`src/rtl/mul_div_unit.sv`:
```
// mul_div_unit: multi-cycle unsigned multiply/divide unit, 16 iterations per op.
// It uses shift-add multiply and restoring divide, with a one-cycle write-back strobe for the register file.
`default_nettype none

module mul_div_unit #(
  parameter int WIDTH = 16,
  parameter int CNT_W = 5
) (
  input  logic             clk,
  input  logic             reset,
  input  logic             start,
  input  logic [1:0]       op,
  input  logic [3:0]       dest,
  input  logic [WIDTH-1:0] A,
  input  logic [WIDTH-1:0] B,
  output logic             busy,
  output logic [WIDTH-1:0] C,
  output logic [3:0]       Caddr,
  output logic             Load,
  output logic             div_by_zero
);

  typedef enum logic [1:0] {
    IDLE = 2'd0,
    RUN  = 2'd1,
    WB   = 2'd2
  } state_t;

  state_t           state;
  logic [1:0]       op_q;
  logic [3:0]       dest_q;
  logic [WIDTH-1:0] a_q;
  logic [WIDTH-1:0] b_q;
  logic [WIDTH:0]   hi;
  logic [WIDTH-1:0] lo;
  logic [CNT_W-1:0] cnt;

  logic [WIDTH:0]   mul_sum;
  logic [WIDTH:0]   trial;
  logic [WIDTH:0]   diff;
  logic [WIDTH:0]   hi_nxt;
  logic [WIDTH-1:0] lo_nxt;
  logic [WIDTH-1:0] result;
  logic             accept;

  // Multiply: hi:lo is the running product with the multiplier shifting out of lo.
  // Divide: hi is the 17-bit partial remainder, lo shifts dividend out and quotient in.
  always_comb begin
    mul_sum = {1'b0, hi[WIDTH-1:0]} + (lo[0] ? {1'b0, a_q} : {(WIDTH+1){1'b0}});
    trial   = {hi[WIDTH-1:0], lo[WIDTH-1]};
    diff    = trial - {1'b0, b_q};
    hi_nxt  = hi;
    lo_nxt  = lo;
    if (!op_q[1]) begin
      hi_nxt = {1'b0, mul_sum[WIDTH:1]};
      lo_nxt = {mul_sum[0], lo[WIDTH-1:1]};
    end else if (diff[WIDTH]) begin
      hi_nxt = trial;
      lo_nxt = {lo[WIDTH-2:0], 1'b0};
    end else begin
      hi_nxt = diff;
      lo_nxt = {lo[WIDTH-2:0], 1'b1};
    end
    // MULLO/DIVQ come from lo, MULHI/DIVR from hi.
    result = op_q[0] ? hi_nxt[WIDTH-1:0] : lo_nxt;
  end

  // The write-back cycle can take a new request so back-to-back ops lose no cycle.
  assign accept = start && (state != RUN);

  always_ff @(posedge clk) begin
    if (reset) begin
      state       <= IDLE;
      busy        <= 1'b0;
      Load        <= 1'b0;
      C           <= '0;
      Caddr       <= '0;
      div_by_zero <= 1'b0;
      cnt         <= '0;
      hi          <= '0;
      lo          <= '0;
      op_q        <= '0;
      dest_q      <= '0;
      a_q         <= '0;
      b_q         <= '0;
    end else begin
      Load        <= 1'b0;
      div_by_zero <= 1'b0;
      if (accept) begin
        state  <= RUN;
        busy   <= 1'b1;
        op_q   <= op;
        dest_q <= dest;
        a_q    <= A;
        b_q    <= B;
        cnt    <= '0;
        hi     <= '0;
        lo     <= op[1] ? A : B;
      end else begin
        case (state)
          IDLE: begin
            busy <= 1'b0;
          end
          RUN: begin
            hi  <= hi_nxt;
            lo  <= lo_nxt;
            cnt <= cnt + CNT_W'(1);
            if (cnt == CNT_W'(WIDTH - 1)) begin
              state       <= WB;
              Load        <= 1'b1;
              C           <= result;
              Caddr       <= dest_q;
              div_by_zero <= op_q[1] && (b_q == '0);
            end
          end
          WB: begin
            state <= IDLE;
            busy  <= 1'b0;
          end
          default: begin
            state <= IDLE;
            busy  <= 1'b0;
          end
        endcase
      end
    end
  end

endmodule

`default_nettype wire
```
`config.mk`:
```
export PLATFORM = asap7
export DESIGN_NAME = mul_div_unit
export DESIGN_NICKNAME = d
export VERILOG_FILES = /design/src/rtl/mul_div_unit.sv
export SDC_FILE = /design/constraint.sdc
export NUM_CORES = 1
export LEC_CHECK = 0
export ABC_AREA = 1
export BUFFER_PORTS_ARGS = -buffer_cell BUFx3_ASAP7_75t_R
export CAP_MARGIN = 10
export CORE_MARGIN = 1
export CORE_UTILIZATION = 38
export CORNER = BC
export CTS_BUF_LIST = BUFx8_ASAP7_75t_R
export CTS_CLUSTER_DIAMETER = 30
export CTS_CLUSTER_SIZE = 20
export DETAILED_ROUTE_END_ITERATION = 6
export PLACE_DENSITY_LB_ADDON = 0.08
export SLEW_MARGIN = 15
export SYNTH_ARGS = -nofsm -noshare
export SYNTH_HDL_FRONTEND = slang
export SYNTH_SLANG_ARGS = --single-unit
export TNS_END_PERCENT = 100
```
`constraint.sdc`:
```
# times in ps, capacitances in fF
create_clock -name clk -period 280 [get_ports clk]
set_input_delay 28 -clock clk [delete_from_list [all_inputs] [get_ports clk]]
set_output_delay 28 -clock clk [all_outputs]
set_load 2 [all_outputs]
```
== Word-level counts from Yosys, hierarchy flattened ==
Index checks and enable logic that the tools add are counted.

* Register bits after elaboration: 100
* Input port bits: 41
* Output and inout port bits: 23
* Logic and storage cells: 54

* Eq/ne operators: 7
* Reductions and logical operators: 11
* Muxes and demuxes: 15
* Bitwise gates (word level): 4
* Add/subtract/negate cells: 3

{| class="wikitable"
|+ Operators by type and width
! kind !! number
|-
| 16-bit 2-to-1 mux || 8
|-
| 16-bit by 16-bit adder with 17-bit output || 1
|-
| 17-bit by 16-bit subtractor with 17-bit output || 1
|-
| 16-bit logical NOT || 1
|-
| 2-bit != test, second input constant || 3
|-
| 5-bit by 1-bit adder with 5-bit output, second input constant || 1
|-
| 5-bit by 4-bit equality test with 1-bit output, second input constant || 1
|-
| 1-bit 2-to-1 mux || 5
|-
| 1-bit inverter || 4
|-
| 2-bit one-hot mux with 2 select lines || 1
|-
| 2-bit AND reduction || 2
|-
| 4-bit OR reduction || 1
|-
| 3-bit != test, second input constant || 1
|-
| 3-bit AND reduction || 1
|-
| 3-bit OR reduction || 1
|-
| 2-bit by 1-bit equality test with 1-bit output, second input constant || 1
|-
| 1-bit logical AND || 2
|-
| 2-bit logical NOT || 1
|-
| 2-bit 2-to-1 mux || 1
|-
| 2-bit by 1-bit != test with 1-bit output, second input constant || 1
|-
| 2-bit nonzero test || 1
|-
| 2-bit OR reduction || 1
|}

== Logic depth before layout (Yosys ltp) ==
Gate-level depths: netlist of the first run.

* Depth after elaboration: 5
* Gate-level depth with buffers: 14
* Depth with buffers taken out: 14

== Worst setup path after synthesis of the first run ==
No wires, ideal clock.

* Path kind: flip-flop to flip-flop
* From: reg lo[15]
* To: reg hi[9]
* Cell stages (with the launch flop): 12
* Path slack: 13.3 ps
* Required time: 264.9 ps
* Clock period less this slack: 266.7 ps
* Arrival time: 251.6 ps
* Path through: DFFHQNx1 > INVx1 > NOR2x1 > FAx1 > AOI21x1 > OAI21x1 > AOI21x1 > XOR2x2 > BUFx12f > NOR2x2 > OAI21x1 > OA21x2

* Cells in the longest elaborated chain, start to end: 3

{| class="wikitable"
|+ RTL lines
! what !! line !! text
|-
| start, declared || 35 || <nowiki>logic [WIDTH-1:0] lo;</nowiki>
|-
| start signal, assigned || 98 || <nowiki>lo <= op[1] ? A : B;</nowiki>
|-
| start signal, assigned || 106 || <nowiki>lo <= lo_nxt;</nowiki>
|-
| 17-bit by 16-bit subtractor with 17-bit output || 51 || <nowiki>diff = trial - {1'b0, b_q};</nowiki>
|-
| 16-bit 2-to-1 mux || 57 || <nowiki>end else if (diff[WIDTH]) begin</nowiki>
|-
| 16-bit 2-to-1 mux || 54 || <nowiki>if (!op_q[1]) begin</nowiki>
|-
| end signal, assigned || 105 || <nowiki>hi <= hi_nxt;</nowiki>
|-
| end, declared || 34 || <nowiki>logic [WIDTH:0] hi;</nowiki>
|}

No other way between the ends.
A chain may end at the register's enable or synchronous reset.

== Final worst setup path of the first run ==
* From: reg hi[10]
* To: reg C[3]

* Cells in the longest elaborated chain, start to end: 4

{| class="wikitable"
|+ RTL lines
! what !! line !! text
|-
| 17-bit by 16-bit subtractor with 17-bit output || 51 ||
|-
| 16-bit 2-to-1 mux || 57 ||
|-
| 16-bit 2-to-1 mux || 54 ||
|-
| 16-bit 2-to-1 mux || 65 || <nowiki>result = op_q[0] ? hi_nxt[WIDTH-1:0] : lo_nxt;</nowiki>
|-
| end signal, assigned || 111 || <nowiki>C <= result;</nowiki>
|-
| end, declared || 17 || <nowiki>output logic [WIDTH-1:0] C,</nowiki>
|}

No other way between the ends.

==> impl_metrics.sql, run 1 <==
INSERT INTO impl_metrics (metric_group, metric, value, unit) VALUES
('outcome', 'status', 'finished, final reports clean', ''),
('synth', 'synth_seq_cells', '100', ''),
('floorplanning', 'initial_utilization', '38.7', '%'),
('synth', 'syn_area_per_cell', '0.115', 'µm²'),
('sta', 'final-max-slew-violation-count', '0', ''),
('detailed_routing', 'routed_wirelength', '2970', 'µm'),
('worst_hold_path', 'worstHoldPathType', 'in -> reg', ''),
('clock_network', 'clockBufferDepth', '2', ''),
('critical_path', 'r2r-end', 'C[3]', ''),
('detailed_routing', 'detailroute.via_count', '8650', ''),
('sta', 'fmax', '3690', 'MHz'),
('sta', 'rsz0062_at_grt', 'false', ''),
('critical_path', 'worstPathMaxFanout', '9', ''),
('detailed_routing', 'm2_length', '1340', 'µm'),
('critical_path', 'worst_r2r_startpoint', 'hi[10]', ''),
('run', 'cap_violations', '0', ''),
('sta', 'setup_viol', '0', ''),
('clock_network', 'cts-htree-levels', '3', ''),
('floorplanning', 'die-area', '373', 'µm²'),
('floorplanning', 'design.portCount', '64', ''),
('synth', 'netlist_area', '114', 'µm²'),
('critical_path', 'critPathArrivalTime', '303', 'ps'),
('power', 'static-leakage-power', '88.8', 'nW'),
('detailed_routing', 'wl_m3', '1400', 'µm'),
('placed_design', 'preCtsSetupSlack', '4.21', 'ps'),
('detailed_routing', 'drt_drc_violations_left', '0', ''),
('grt', 'grt_first_pass_wirelength', '4420', 'µm'),
('clock_network', 'cts-buffers-inserted', '9', ''),
('critical_path', 'cp_data_required_time', '312', 'ps'),
('power', 'ir_worst_vdd', '4970', 'µV'),
('placed_design', 'finalWeightedCongestion', '0.558', ''),
('final_layout', 'synthToLayoutAreaGrowth', '13.3', '%'),
('worst_hold_path', 'hold_path_end', 'a_q[9]', ''),
('critical_path', 'critical_path_class', 'reg -> reg', ''),
('detailed_routing', 'm4_wl_post_dr', '167', 'µm'),
('clock_network', 'insertion_delay_to_the_later_sink_of_the_worst_skew_pair', '45', 'ps'),
('detailed_routing', 'initialDrtViolationCount', '184', ''),
('floorplanning', 'core', '294', 'µm²'),
('critical_path', 'worstRegToRegCells', '13', ''),
('grt', 'grt_use_total', '9.85', '%'),
('worst_hold_path', 'min_delay_path_depth', '2', ''),
('final_layout', 'mostFrequentLayoutCell', 'INVx1_ASAP7_75t_R', ''),
('detailed_routing', 'wire_per_inst', '2.41', 'µm'),
('placed_design', 'detailed_place_hpwl', '2370', 'µm'),
('detailed_routing', 'viasPerCell', '7.02', ''),
('sta', 'fin_crit_sh', '96.8', '%'),
('final_layout', 'layout.nets', '1146', ''),
('grt', 'overflow', '0', ''),
('synth', 'netlist-cell-type-count', '39', ''),
('sta', 'finalCriticalPeriod', '271', 'ps'),
('critical_path', 'worst_setup_path_end_kind', 'register', ''),
('worst_hold_path', 'worstHoldStart', 'A[9]', ''),
('clock_network', 'cts_root_buffer', 'BUFx8_ASAP7_75t_R', ''),
('detailed_routing', 'antenna_left', '0', ''),
('sta', 'worstMarginPinSlew', '98.5', 'ps'),
('grt', 'grt_pass1_vias', '7792', ''),
('power', 'power.density_cell_area', '12700', 'nW/µm²'),
('floorplanning', 'die_y', '19.3', 'µm'),
('clock_network', 'cts.reportedPaths.clkPinSlew', '17', 'ps'),
('final_layout', 'antenna-diode-count', '0', ''),
('synth', 'synth.top_cell.area_share', '25.6', '%'),
('sta', 'hold_viol', '0', ''),
('synth', 'seq_area_frac_synth', '25.6', '%'),
('grt', 'grt_max_degree', '61', ''),
('clock_network', 'cts.sink_count', '100', ''),
('final_layout', 'highest_count_cells_in_the_layout_ignoring_fill_and_taps', 'INVx1_ASAP7_75t_R, BUFx3_ASAP7_75t_R, NAND2x1_ASAP7_75t_R, OA21x2_ASAP7_75t_R, DFFHQNx1_ASAP7_75t_R', ''),
('sta', 'setup_total_negative_slack', '0', 'ps'),
('synth', 'synth_area_leaders', 'DFFHQNx1_ASAP7_75t_R, OA21x2_ASAP7_75t_R, AOI21x1_ASAP7_75t_R', ''),
('synth', 'yosys_warnings', '1', ''),
('final_layout', 'fraction_of_layout_cells_with_a_size_suffix_above_1', '37.5', '%'),
('floorplanning', 'die_w', '19.3', 'µm');
-- cells by family (layout without fill, tap and decap cells) --
kind of cell | Yosys count | in the layout | share of synthesized area [%]
adders and majority gates | 2 | 2 | 0.358
buffers and inverters | 206 | 319 | 9.72
xor gates and xnor gates | 46 | 46 | 6.52
AOI/OAI and AO/OA | 367 | 367 | 35.9
DFF | 100 | 100 | 25.6
and+or+nand+nor | 273 | 273 | 21.9
-- how the worst max path moves through the flow --
stage,start,endpoint,slack (ps)
floorplan,lo[15],hi[9],13
detailed placement,lo[0],hi[14],4
finish,hi[10],C[3],9
CTS,lo[0],C[14],2
global route,hi[7],C[2],0.6
global placement,lo[0],hi[14],6
-- sequential cells by signal (all words and copies together) (netlist names), 4 cells and up --
| name | flops |
|---|---|
| hi | 16 |
| C | 16 |
| a_q | 16 |
| cnt | 5 |
| b_q | 16 |
| dest_q | 4 |
| lo | 16 |
| Caddr | 4 |
-- per-stage QoR --
stage          util [%]  cell area (µm²)  cells  power [mW]  hold WS (ps)
2_1_floorplan         -              114    994        1.16          33.6
3_3_place_gp       42.4              125   1194        1.26          41.5
3_5_place_dp       42.4              125   1194        1.26          41.7
4_1_cts            43.4              128   1220        1.63          1.96
5_1_grt            43.9              129   1233        1.69         0.984
6_report           43.9              129   1233        1.64          3.12
-- synth_stat cells, drive strengths merged --
master	n
AND2	46
AND3	14
AND4	3
AND5	1
AO21	41
AO22	16
AO221	2
AOI21	86
AOI211	1
AOI22	1
AOI221	1
BUF	48
DFFHQN	100
FA	2
INV	158
NAND2	113
NAND3	3
NOR2	80
NOR3	3
OA21	110
OA211	14
OA22	13
OAI21	80
OAI22	2
OR2	4
OR3	5
OR4	1
XNOR2	13
XOR2	33
-- what timing repair did --
| action | 4_1_cts | 5_1_grt |
|---|---|---|
| setup buffers | 0 | 13 |
| hold buffers | 11 | 0 |
| endpoints found under the setup margin | 0 | 24 |
| hold endpoints to repair | 11 | 0 |
| gates resized for setup | 0 | 11 |
-- per-layer routing --
| metal | track usage (%) | share of wire, % |
|---|---|---|
| M6 | 0 | 0 |
| M2 | 24.8 | 45 |
| M3 | 19.3 | 47 |
| M5 | 1.96 | 1.9 |
| M7 | 0 | 0 |
| M4 | 1.73 | 5.6 |
-- critical path, stage by stage, from the launching register on --
cell and delay, ps:
DFFHQNx2_ASAP7_75t_R 51, XOR2x1_ASAP7_75t_R 28, NOR2x2_ASAP7_75t_R 17, INVx2_ASAP7_75t_R 10, NOR2x2_ASAP7_75t_R 10, NAND2x2_ASAP7_75t_R 14
INVx2_ASAP7_75t_R 6, AOI21x1_ASAP7_75t_R 14, XOR2x2_ASAP7_75t_R 32, BUFx3_ASAP7_75t_R 23, NOR2x1_ASAP7_75t_R 12, OAI21x1_ASAP7_75t_R 18
OAI21x1_ASAP7_75t_R 10, AOI21x1_ASAP7_75t_R 10
-- report_power, final --
group / leakage (nW) / total (mW) / internal, mW / switching [mW]
sequential: 16.5 / 0.605 / 0.577 / 0.0287
clock: 1.86 / 0.379 / 0.174 / 0.206
combinational: 70.5 / 0.660 / 0.301 / 0.359
-- cell type report --
type,instances,area (µm²)
fillers,1604,165
multi-input cells,688,73.7
flip-flops and latches,100,29.2
clock buffers,10,1.75
repair buffers,146,13.2
inverters,158,7.03
clock inverters,5,0.452
well taps,126,3.67
No activity file was read; power rests on OpenSTA's default activity.
==> run 2: changes to the inputs <==
Settings changed: ABC_AREA 1 to unset, CORE_MARGIN 1 to 2, GPL_TIMING_DRIVEN set to 0.
==> impl_metrics.sql, run 2 <==
INSERT INTO impl_metrics (metric_group, metric, value, unit) VALUES
('detailed_routing', 'antenna_left', '0', ''),
('floorplanning', 'initial_utilization', '38.6', '%'),
('sta', 'whs', '1.40', 'ps'),
('critical_path', 'worst_setup_path_end_kind', 'register', ''),
('synth', 'seq_area_frac_synth', '26.8', '%'),
('power', 'power', '1.66', 'mW'),
('final_layout', 'multi_input_comb_area', '70.2', 'µm²'),
('grt', 'grt_pass1_vias', '7658', ''),
('final_layout', 'antenna-diode-count', '0', ''),
('sta', 'final.setup.worst_slack', '-78.1', 'ps'),
('placed_design', 'detailed_place_hpwl', '2690', 'µm'),
('detailed_routing', 'drt_drc_violations_left', '0', ''),
('synth', 'post_synth_fa_ha_maj_area_fraction', '1.82', '%'),
('final_layout', 'fraction_of_layout_cells_with_a_size_suffix_above_1', '50.2', '%'),
('grt', 'overflow', '0', ''),
('final_layout', 'fill_cells', '1498', ''),
('placed_design', 'numPortBuffers', '60', ''),
('clock_network', 'clockBufferDepth', '2', ''),
('synth', 'synth_nets', '938', ''),
('synth', 'synth.most_common_cell', 'OA211x2_ASAP7_75t_R', ''),
('synth', 'netlist_area', '109', 'µm²'),
('clock_network', 'cts_tree', 'done', ''),
('clock_network', 'cts.sink_count', '100', ''),
('placed_design', 'preCtsSetupSlack', '-121', 'ps'),
('synth', 'netlist_instances', '895', ''),
('sta', 'worst_clock_skew', '4.72', 'ps'),
('detailed_routing', 'initialDrtViolationCount', '175', ''),
('sta', 'setup_viol', '33', ''),
('critical_path', 'cpMaxStageDelayCell', 'DFFHQNx1_ASAP7_75t_R', ''),
('grt', 'grt_first_pass_wirelength', '4870', 'µm'),
('critical_path', 'crit_path_cell_trace', 'BUFx12 > BUFx12f > BUFx12f > NOR2x2 > FAx1 > BUFx3 > AOI221x1 > AO221x1 > AO31x2 > AO22x2 > AO22x2 > AO21x2 > OA211x2 > AO221x2 > OA22x2 > AO32x1', ''),
('detailed_routing', 'routed_wirelength', '3440', 'µm'),
('synth', 'synth_top_flop_cell', 'DFFHQNx1_ASAP7_75t_R', ''),
('clock_network', 'cts.reportedPaths.clkPinSlew', '18', 'ps'),
('outcome', 'status', 'complete, but fails checks', ''),
('power', 'static-leakage-power', '88.5', 'nW'),
('critical_path', 'critPathArrivalTime', '401', 'ps'),
('synth', 'netlist-cell-type-count', '47', ''),
('critical_path', 'cp_data_required_time', '323', 'ps'),
('synth', 'synth_simple_gate_area_share', '21.6', '%'),
('floorplanning', 'design.portCount', '64', ''),
('sta', 'hold_viol', '0', ''),
('placed_design', 'finalWeightedCongestion', '0.630', ''),
('power', 'power.density_cell_area', '13400', 'nW/µm²'),
('clock_network', 'cts_root_buffer', 'BUFx8_ASAP7_75t_R', ''),
('run', 'cap_violations', '0', ''),
('outcome', 'violations_in_the_final_reports', 'negative setup slack', ''),
('final_layout', 'synthToLayoutAreaGrowth', '14.2', '%'),
('synth', 'synth_seq_cells', '100', ''),
('sta', 'final-max-slew-violation-count', '0', ''),
('synth', 'cell_type_with_the_highest_aggregate_area_in_the_netlist', 'DFFHQNx1_ASAP7_75t_R', ''),
('floorplanning', 'die_w', '20.9', 'µm'),
('synth', 'ys_async_sr_fraction', '0', '%'),
('critical_path', 'critical_path.top_delay_family', 'compound AO/OA/AOI/OAI gates', ''),
('floorplanning', 'die-area', '438', 'µm²'),
('detailed_routing', 'dr.pass1.iters', '4', ''),
('synth', 'synth_compound_gate_area_share', '31.8', '%'),
('synth', 'synth.top_cell.area_share', '26.8', '%'),
('final_layout', 'highest_count_cells_in_the_layout_ignoring_fill_and_taps', 'OA211x2_ASAP7_75t_R, DFFHQNx1_ASAP7_75t_R, INVx1_ASAP7_75t_R', ''),
('clock_network', 'cts-buffers-inserted', '9', ''),
('final_layout', 'mostFrequentLayoutCell', 'OA211x2_ASAP7_75t_R', ''),
('clock_network', 'insertion_delay_to_the_later_sink_of_the_worst_skew_pair', '45', 'ps'),
('synth', 'area_share_of_xor_xnor_cells_in_the_synthesized_design', '8.72', '%'),
('floorplanning', 'core', '282', 'µm²'),
('final_layout', 'layout.nets', '1036', ''),
('final_layout', 'layout.cell_area.non_filler', '124', 'µm²'),
('sta', 'finalCriticalPeriod', '358', 'ps'),
('synth', 'synth_area_leaders', 'DFFHQNx1_ASAP7_75t_R, OA211x2_ASAP7_75t_R, XNOR2x2_ASAP7_75t_R', ''),
('critical_path', 'critical_path.n_buffers_inverters', '4', ''),
('critical_path', 'max_stage_delay', '44', 'ps'),
('sta', 'worstMarginPinSlew', '75.9', 'ps'),
('critical_path', 'critical_path_class', 'reg -> reg', ''),
('worst_hold_path', 'worstHoldPathType', 'in -> reg', ''),
('sta', 'fmax', '2790', 'MHz'),
('sta', 'rsz0062_at_grt', 'true', ''),
('detailed_routing', 'wire_per_inst', '3.07', 'µm'),
('synth', 'main_combinational_cell_family_by_area_after_synthesis', 'compound AO/OA/AOI/OAI gates', ''),
('final_layout', 'seq_area', '29.2', 'µm²'),
('critical_path', 'worstSetupStartpointType', 'register', ''),
('detailed_routing', 'viasPerCell', '7.89', ''),
('synth', 'syn_area_per_cell', '0.122', 'µm²'),
('grt', 'grt_use_total', '9.30', '%'),
('grt', 'grt_max_degree', '20', ''),
('critical_path', 'worstPathMaxFanout', '4', ''),
('detailed_routing', 'detailroute.via_count', '8857', ''),
('sta', 'fin_crit_sh', '128', '%'),
('clock_network', 'cts-htree-levels', '3', ''),
('placed_design', 'placement.cell_area', '119', 'µm²'),
('power', 'ir_worst_vdd', '3970', 'µV'),
('floorplanning', 'number_of_standard_cell_rows_in_the_floorplan', '62', ''),
('synth', 'synth.cells.most_frequent', 'OA211x2_ASAP7_75t_R, DFFHQNx1_ASAP7_75t_R, INVx1_ASAP7_75t_R', ''),
('floorplanning', 'die_y', '20.9', 'µm'),
('synth', 'yosys_warnings', '1', ''),
('sta', 'relSlewSlack', '76.3', '%');
==> run 2: path summary, 6_finish.rpt <==
check | from | endpoint | slack [ps] | cells after the start
max | lo[0] | C[15] | -78 | 16
min | A[3] | a_q[3] | 1 | 2
max reg2reg | lo[0] | C[15] | -78 | 16
min reg2reg | C[4] | C[4] | 40 | 1
==> run 2: metal layers <==
metal | wire [µm] | track usage [%]
M7 | 0 | 0
M6 | 0 | 0
M5 | 95 | 1.86
M4 | 261 | 2.19
M3 | 1640 | 18.9
M2 | 1440 | 22.1
==> run 2: cell families (layout without fill, tap and decap cells) <==
logic type                 Yosys count  count (layout)
AOI/OAI and AO/OA                  294             294
xor gates and xnor gates            59              59
adders and majority gates           14              14
buffers and inverters              164             267
DFF                                100             100
and+or+nand+nor                    264             264
==> run 2: report_power, final <==
part / leakage [nW] / internal, mW / switching, mW
clock network: 2.04 / 0.170 / 0.235
registers: 16.3 / 0.576 / 0.0375
logic: 70.2 / 0.334 / 0.310
==> run 2: area by class of cell <==
class	instances	area share, %
Timing Repair Buffer	88	6.44
Clock buffer	9	1.27
Buffer	67	5.00
Clock inverter	7	1.09
Tap cell	124	2.91
Sequential cell	100	23.5
Inverter	96	3.47
Multi-Input combinational cell	631	56.4
==> run 2: what timing repair did <==
item	in CTS	in global routing
cloned	0	0
gates resized for setup	16	3
setup buffers	19	7
hold buffers	1	1
endpoints found under the setup margin	33	34
pin swaps	31	29
hold endpoints to repair	1	1
==> run 2: through the flow <==
stage | cells | setup TNS [ps] | util, %
floorplan | 895 | -771 | -
global placement | 1079 | -1932 | 42.0
detailed placement | 1079 | -1923 | 42.0
CTS | 1115 | -1024 | 43.9
global route | 1122 | -1420 | 44.1
finish | 1122 | -1165 | 44.1
==> run 3: changes to the inputs <==
Clock period 280 ps to 450 ps, I/O delays scaled along.
==> impl_metrics.sql, run 3 (same netlist as run 2, synthesis figures left out) <==
INSERT INTO impl_metrics (metric_group, metric, value, unit) VALUES
('grt', 'overflow', '0', ''),
('placed_design', 'finalWeightedCongestion', '0.597', ''),
('power', 'static-leakage-power', '84.3', 'nW'),
('clock_network', 'cts.hold.buffers_added', '0', ''),
('final_layout', 'fraction_of_layout_cells_with_a_size_suffix_above_1', '47.6', '%'),
('floorplanning', 'number_of_standard_cell_rows_in_the_floorplan', '62', ''),
('grt', 'grt_pass1_vias', '7631', ''),
('floorplanning', 'die-area', '438', 'µm²'),
('sta', 'whs', '16.5', 'ps'),
('grt', 'grt_first_pass_wirelength', '4890', 'µm'),
('clock_network', 'cts-htree-levels', '3', ''),
('critical_path', 'critPathArrivalTime', '464', 'ps'),
('sta', 'relSlewSlack', '75.0', '%'),
('outcome', 'status', 'finished, final reports clean', ''),
('sta', 'setup_viol', '0', ''),
('clock_network', 'cts_root_buffer', 'BUFx8_ASAP7_75t_R', ''),
('detailed_routing', 'routed_wirelength', '3410', 'µm'),
('sta', 'final.setup.worst_slack', '29.5', 'ps'),
('floorplanning', 'die_w', '20.9', 'µm'),
('placed_design', 'preCtsSetupSlack', '-0.845', 'ps'),
('final_layout', 'antenna-diode-count', '0', ''),
('clock_network', 'clockBufferDepth', '2', ''),
('floorplanning', 'design.portCount', '64', ''),
('clock_network', 'cts.sink_count', '100', ''),
('clock_network', 'cts.repair.resized', '0', ''),
('critical_path', 'worstRegToRegCells', '17', ''),
('detailed_routing', 'dr.pass1.iters', '4', ''),
('critical_path', 'worstPathMaxFanout', '19', ''),
('critical_path', 'cp_data_required_time', '493', 'ps'),
('final_layout', 'highest_count_cells_in_the_layout_ignoring_fill_and_taps', 'OA211x2_ASAP7_75t_R, DFFHQNx1_ASAP7_75t_R, INVx1_ASAP7_75t_R', ''),
('detailed_routing', 'antenna_left', '0', ''),
('floorplanning', 'die_y', '20.9', 'µm'),
('critical_path', 'worst_r2r_startpoint', 'lo[0]', ''),
('clock_network', 'insertion_delay_to_the_later_sink_of_the_worst_skew_pair', '47', 'ps'),
('critical_path', 'r2r-end', 'C[15]', ''),
('power', 'power.density_cell_area', '8240', 'nW/µm²'),
('floorplanning', 'core', '282', 'µm²'),
('final_layout', 'fill_cells', '1500', ''),
('clock_network', 'cts-buffers-inserted', '9', ''),
('sta', 'finalCriticalPeriod', '420', 'ps'),
('sta', 'hold_viol', '0', ''),
('clock_network', 'postCtsSetupBuffers', '0', ''),
('critical_path', 'worstSetupStartpointType', 'register', ''),
('detailed_routing', 'initialDrtViolationCount', '200', ''),
('placed_design', 'detailed_place_hpwl', '2690', 'µm'),
('detailed_routing', 'viasPerCell', '7.85', ''),
('grt', 'grt_use_total', '9.31', '%'),
('sta', 'fmax', '2380', 'MHz'),
('sta', 'rsz0062_at_grt', 'false', ''),
('critical_path', 'worst_setup_path_startpoint', 'lo[0]', ''),
('placed_design', 'numPortBuffers', '60', ''),
('power', 'ir_worst_vdd', '2310', 'µV'),
('sta', 'worstMarginPinSlew', '80.0', 'ps'),
('worst_hold_path', 'worstHoldPathType', 'in -> reg', ''),
('sta', 'setup_total_negative_slack', '0', 'ps'),
('critical_path', 'critical_path_class', 'reg -> reg', ''),
('critical_path', 'crit_path_end', 'C[15]', ''),
('run', 'cap_violations', '0', ''),
('final_layout', 'synthToLayoutAreaGrowth', '10.9', '%'),
('final_layout', 'layout.nets', '1010', ''),
('sta', 'worst_clock_skew', '5.70', 'ps'),
('critical_path', 'worst_setup_path_end_kind', 'register', ''),
('sta', 'fin_crit_sh', '93.4', '%'),
('sta', 'final-max-slew-violation-count', '0', ''),
('power', 'power', '996', 'µW'),
('final_layout', 'mostFrequentLayoutCell', 'OA211x2_ASAP7_75t_R', ''),
('detailed_routing', 'wire_per_inst', '3.11', 'µm'),
('grt', 'grt_max_degree', '20', ''),
('floorplanning', 'initial_utilization', '38.6', '%'),
('worst_hold_path', 'min_delay_path_depth', '2', ''),
('detailed_routing', 'detailroute.via_count', '8603', ''),
('critical_path', 'r2r_setup_slack', '30', 'ps'),
('detailed_routing', 'drt_drc_violations_left', '0', ''),
('clock_network', 'cts.reportedPaths.clkPinSlew', '21', 'ps'),
('clock_network', 'cts_tree', 'done', '');
[run 3: changes by cell type in the layout (fill, tap and decap cells not counted), moves of 4 or more]
| cell | previous run | this run |
|---|---|---|
| INVx2_ASAP7_75t_R | 7 | 3 |
| AND2x2_ASAP7_75t_R | 47 | 51 |
| BUFx3_ASAP7_75t_R | 85 | 68 |
| INVx1_ASAP7_75t_R | 89 | 93 |
| BUFx6f_ASAP7_75t_R | 10 | 6 |
| AND2x4_ASAP7_75t_R | 4 | 0 |
[run 3: through the flow]
stage,area [µm²],util [%],instances
2_1_floorplan,109,-,895
3_3_place_gp,118,41.8,1079
3_5_place_dp,118,41.8,1079
4_1_cts,121,42.8,1095
5_1_grt,121,42.9,1096
6_report,121,42.9,1096
[run 3: layout make-up]
class,instances,area [µm²],area share (%)
clock buffer,9,1.57,1.30
buffer,67,5.85,4.84
tap,124,3.62,2.99
multi-input combinational,631,69.6,57.6
sequential,100,29.2,24.1
timing repair buffer,62,5.42,4.49
inverter,96,4.26,3.52
clock inverter,7,1.37,1.13
[run 3: worst min-delay path by stage]
stage           from      end
2_1_floorplan   C[4]     C[4]
3_3_place_gp   C[12]    C[12]
3_5_place_dp    C[7]     C[7]
4_1_cts         B[4]   b_q[4]
5_1_grt        B[15]  b_q[15]
6_report       B[15]  b_q[15]
[run 3: worst max-delay path, cell delays in order, from the launching register on]
cell	delay (ps)
DFFHQNx1_ASAP7_75t_R	43
BUFx6f_ASAP7_75t_R	19
BUFx12f_ASAP7_75t_R	16
BUFx3_ASAP7_75t_R	35
OR3x1_ASAP7_75t_R	18
INVx1_ASAP7_75t_R	10
FAx1_ASAP7_75t_R	17
BUFx3_ASAP7_75t_R	21
AOI221x1_ASAP7_75t_R	12
AO221x1_ASAP7_75t_R	30
AO31x2_ASAP7_75t_R	18
AO22x2_ASAP7_75t_R	21
AO22x2_ASAP7_75t_R	24
AO21x1_ASAP7_75t_R	23
OA211x2_ASAP7_75t_R	30
AO221x2_ASAP7_75t_R	28
OA22x2_ASAP7_75t_R	19
AO32x1_ASAP7_75t_R	21
[run 3: where the power goes]
part / total, mW / leakage [nW] / switching, mW / internal, mW
Sequential: 0.381 / 16.2 / 0.0233 / 0.358
Clock: 0.254 / 2.02 / 0.149 / 0.105
Combinational: 0.361 / 66.1 / 0.180 / 0.181
[run 3: layer usage]
layer | GRT usage (%) | wire length [µm]
M7 | 0 | 0
M6 | 0 | 6
M5 | 1.48 | 78
M4 | 2.40 | 248
M3 | 19.1 | 1650
M2 | 21.9 | 1430
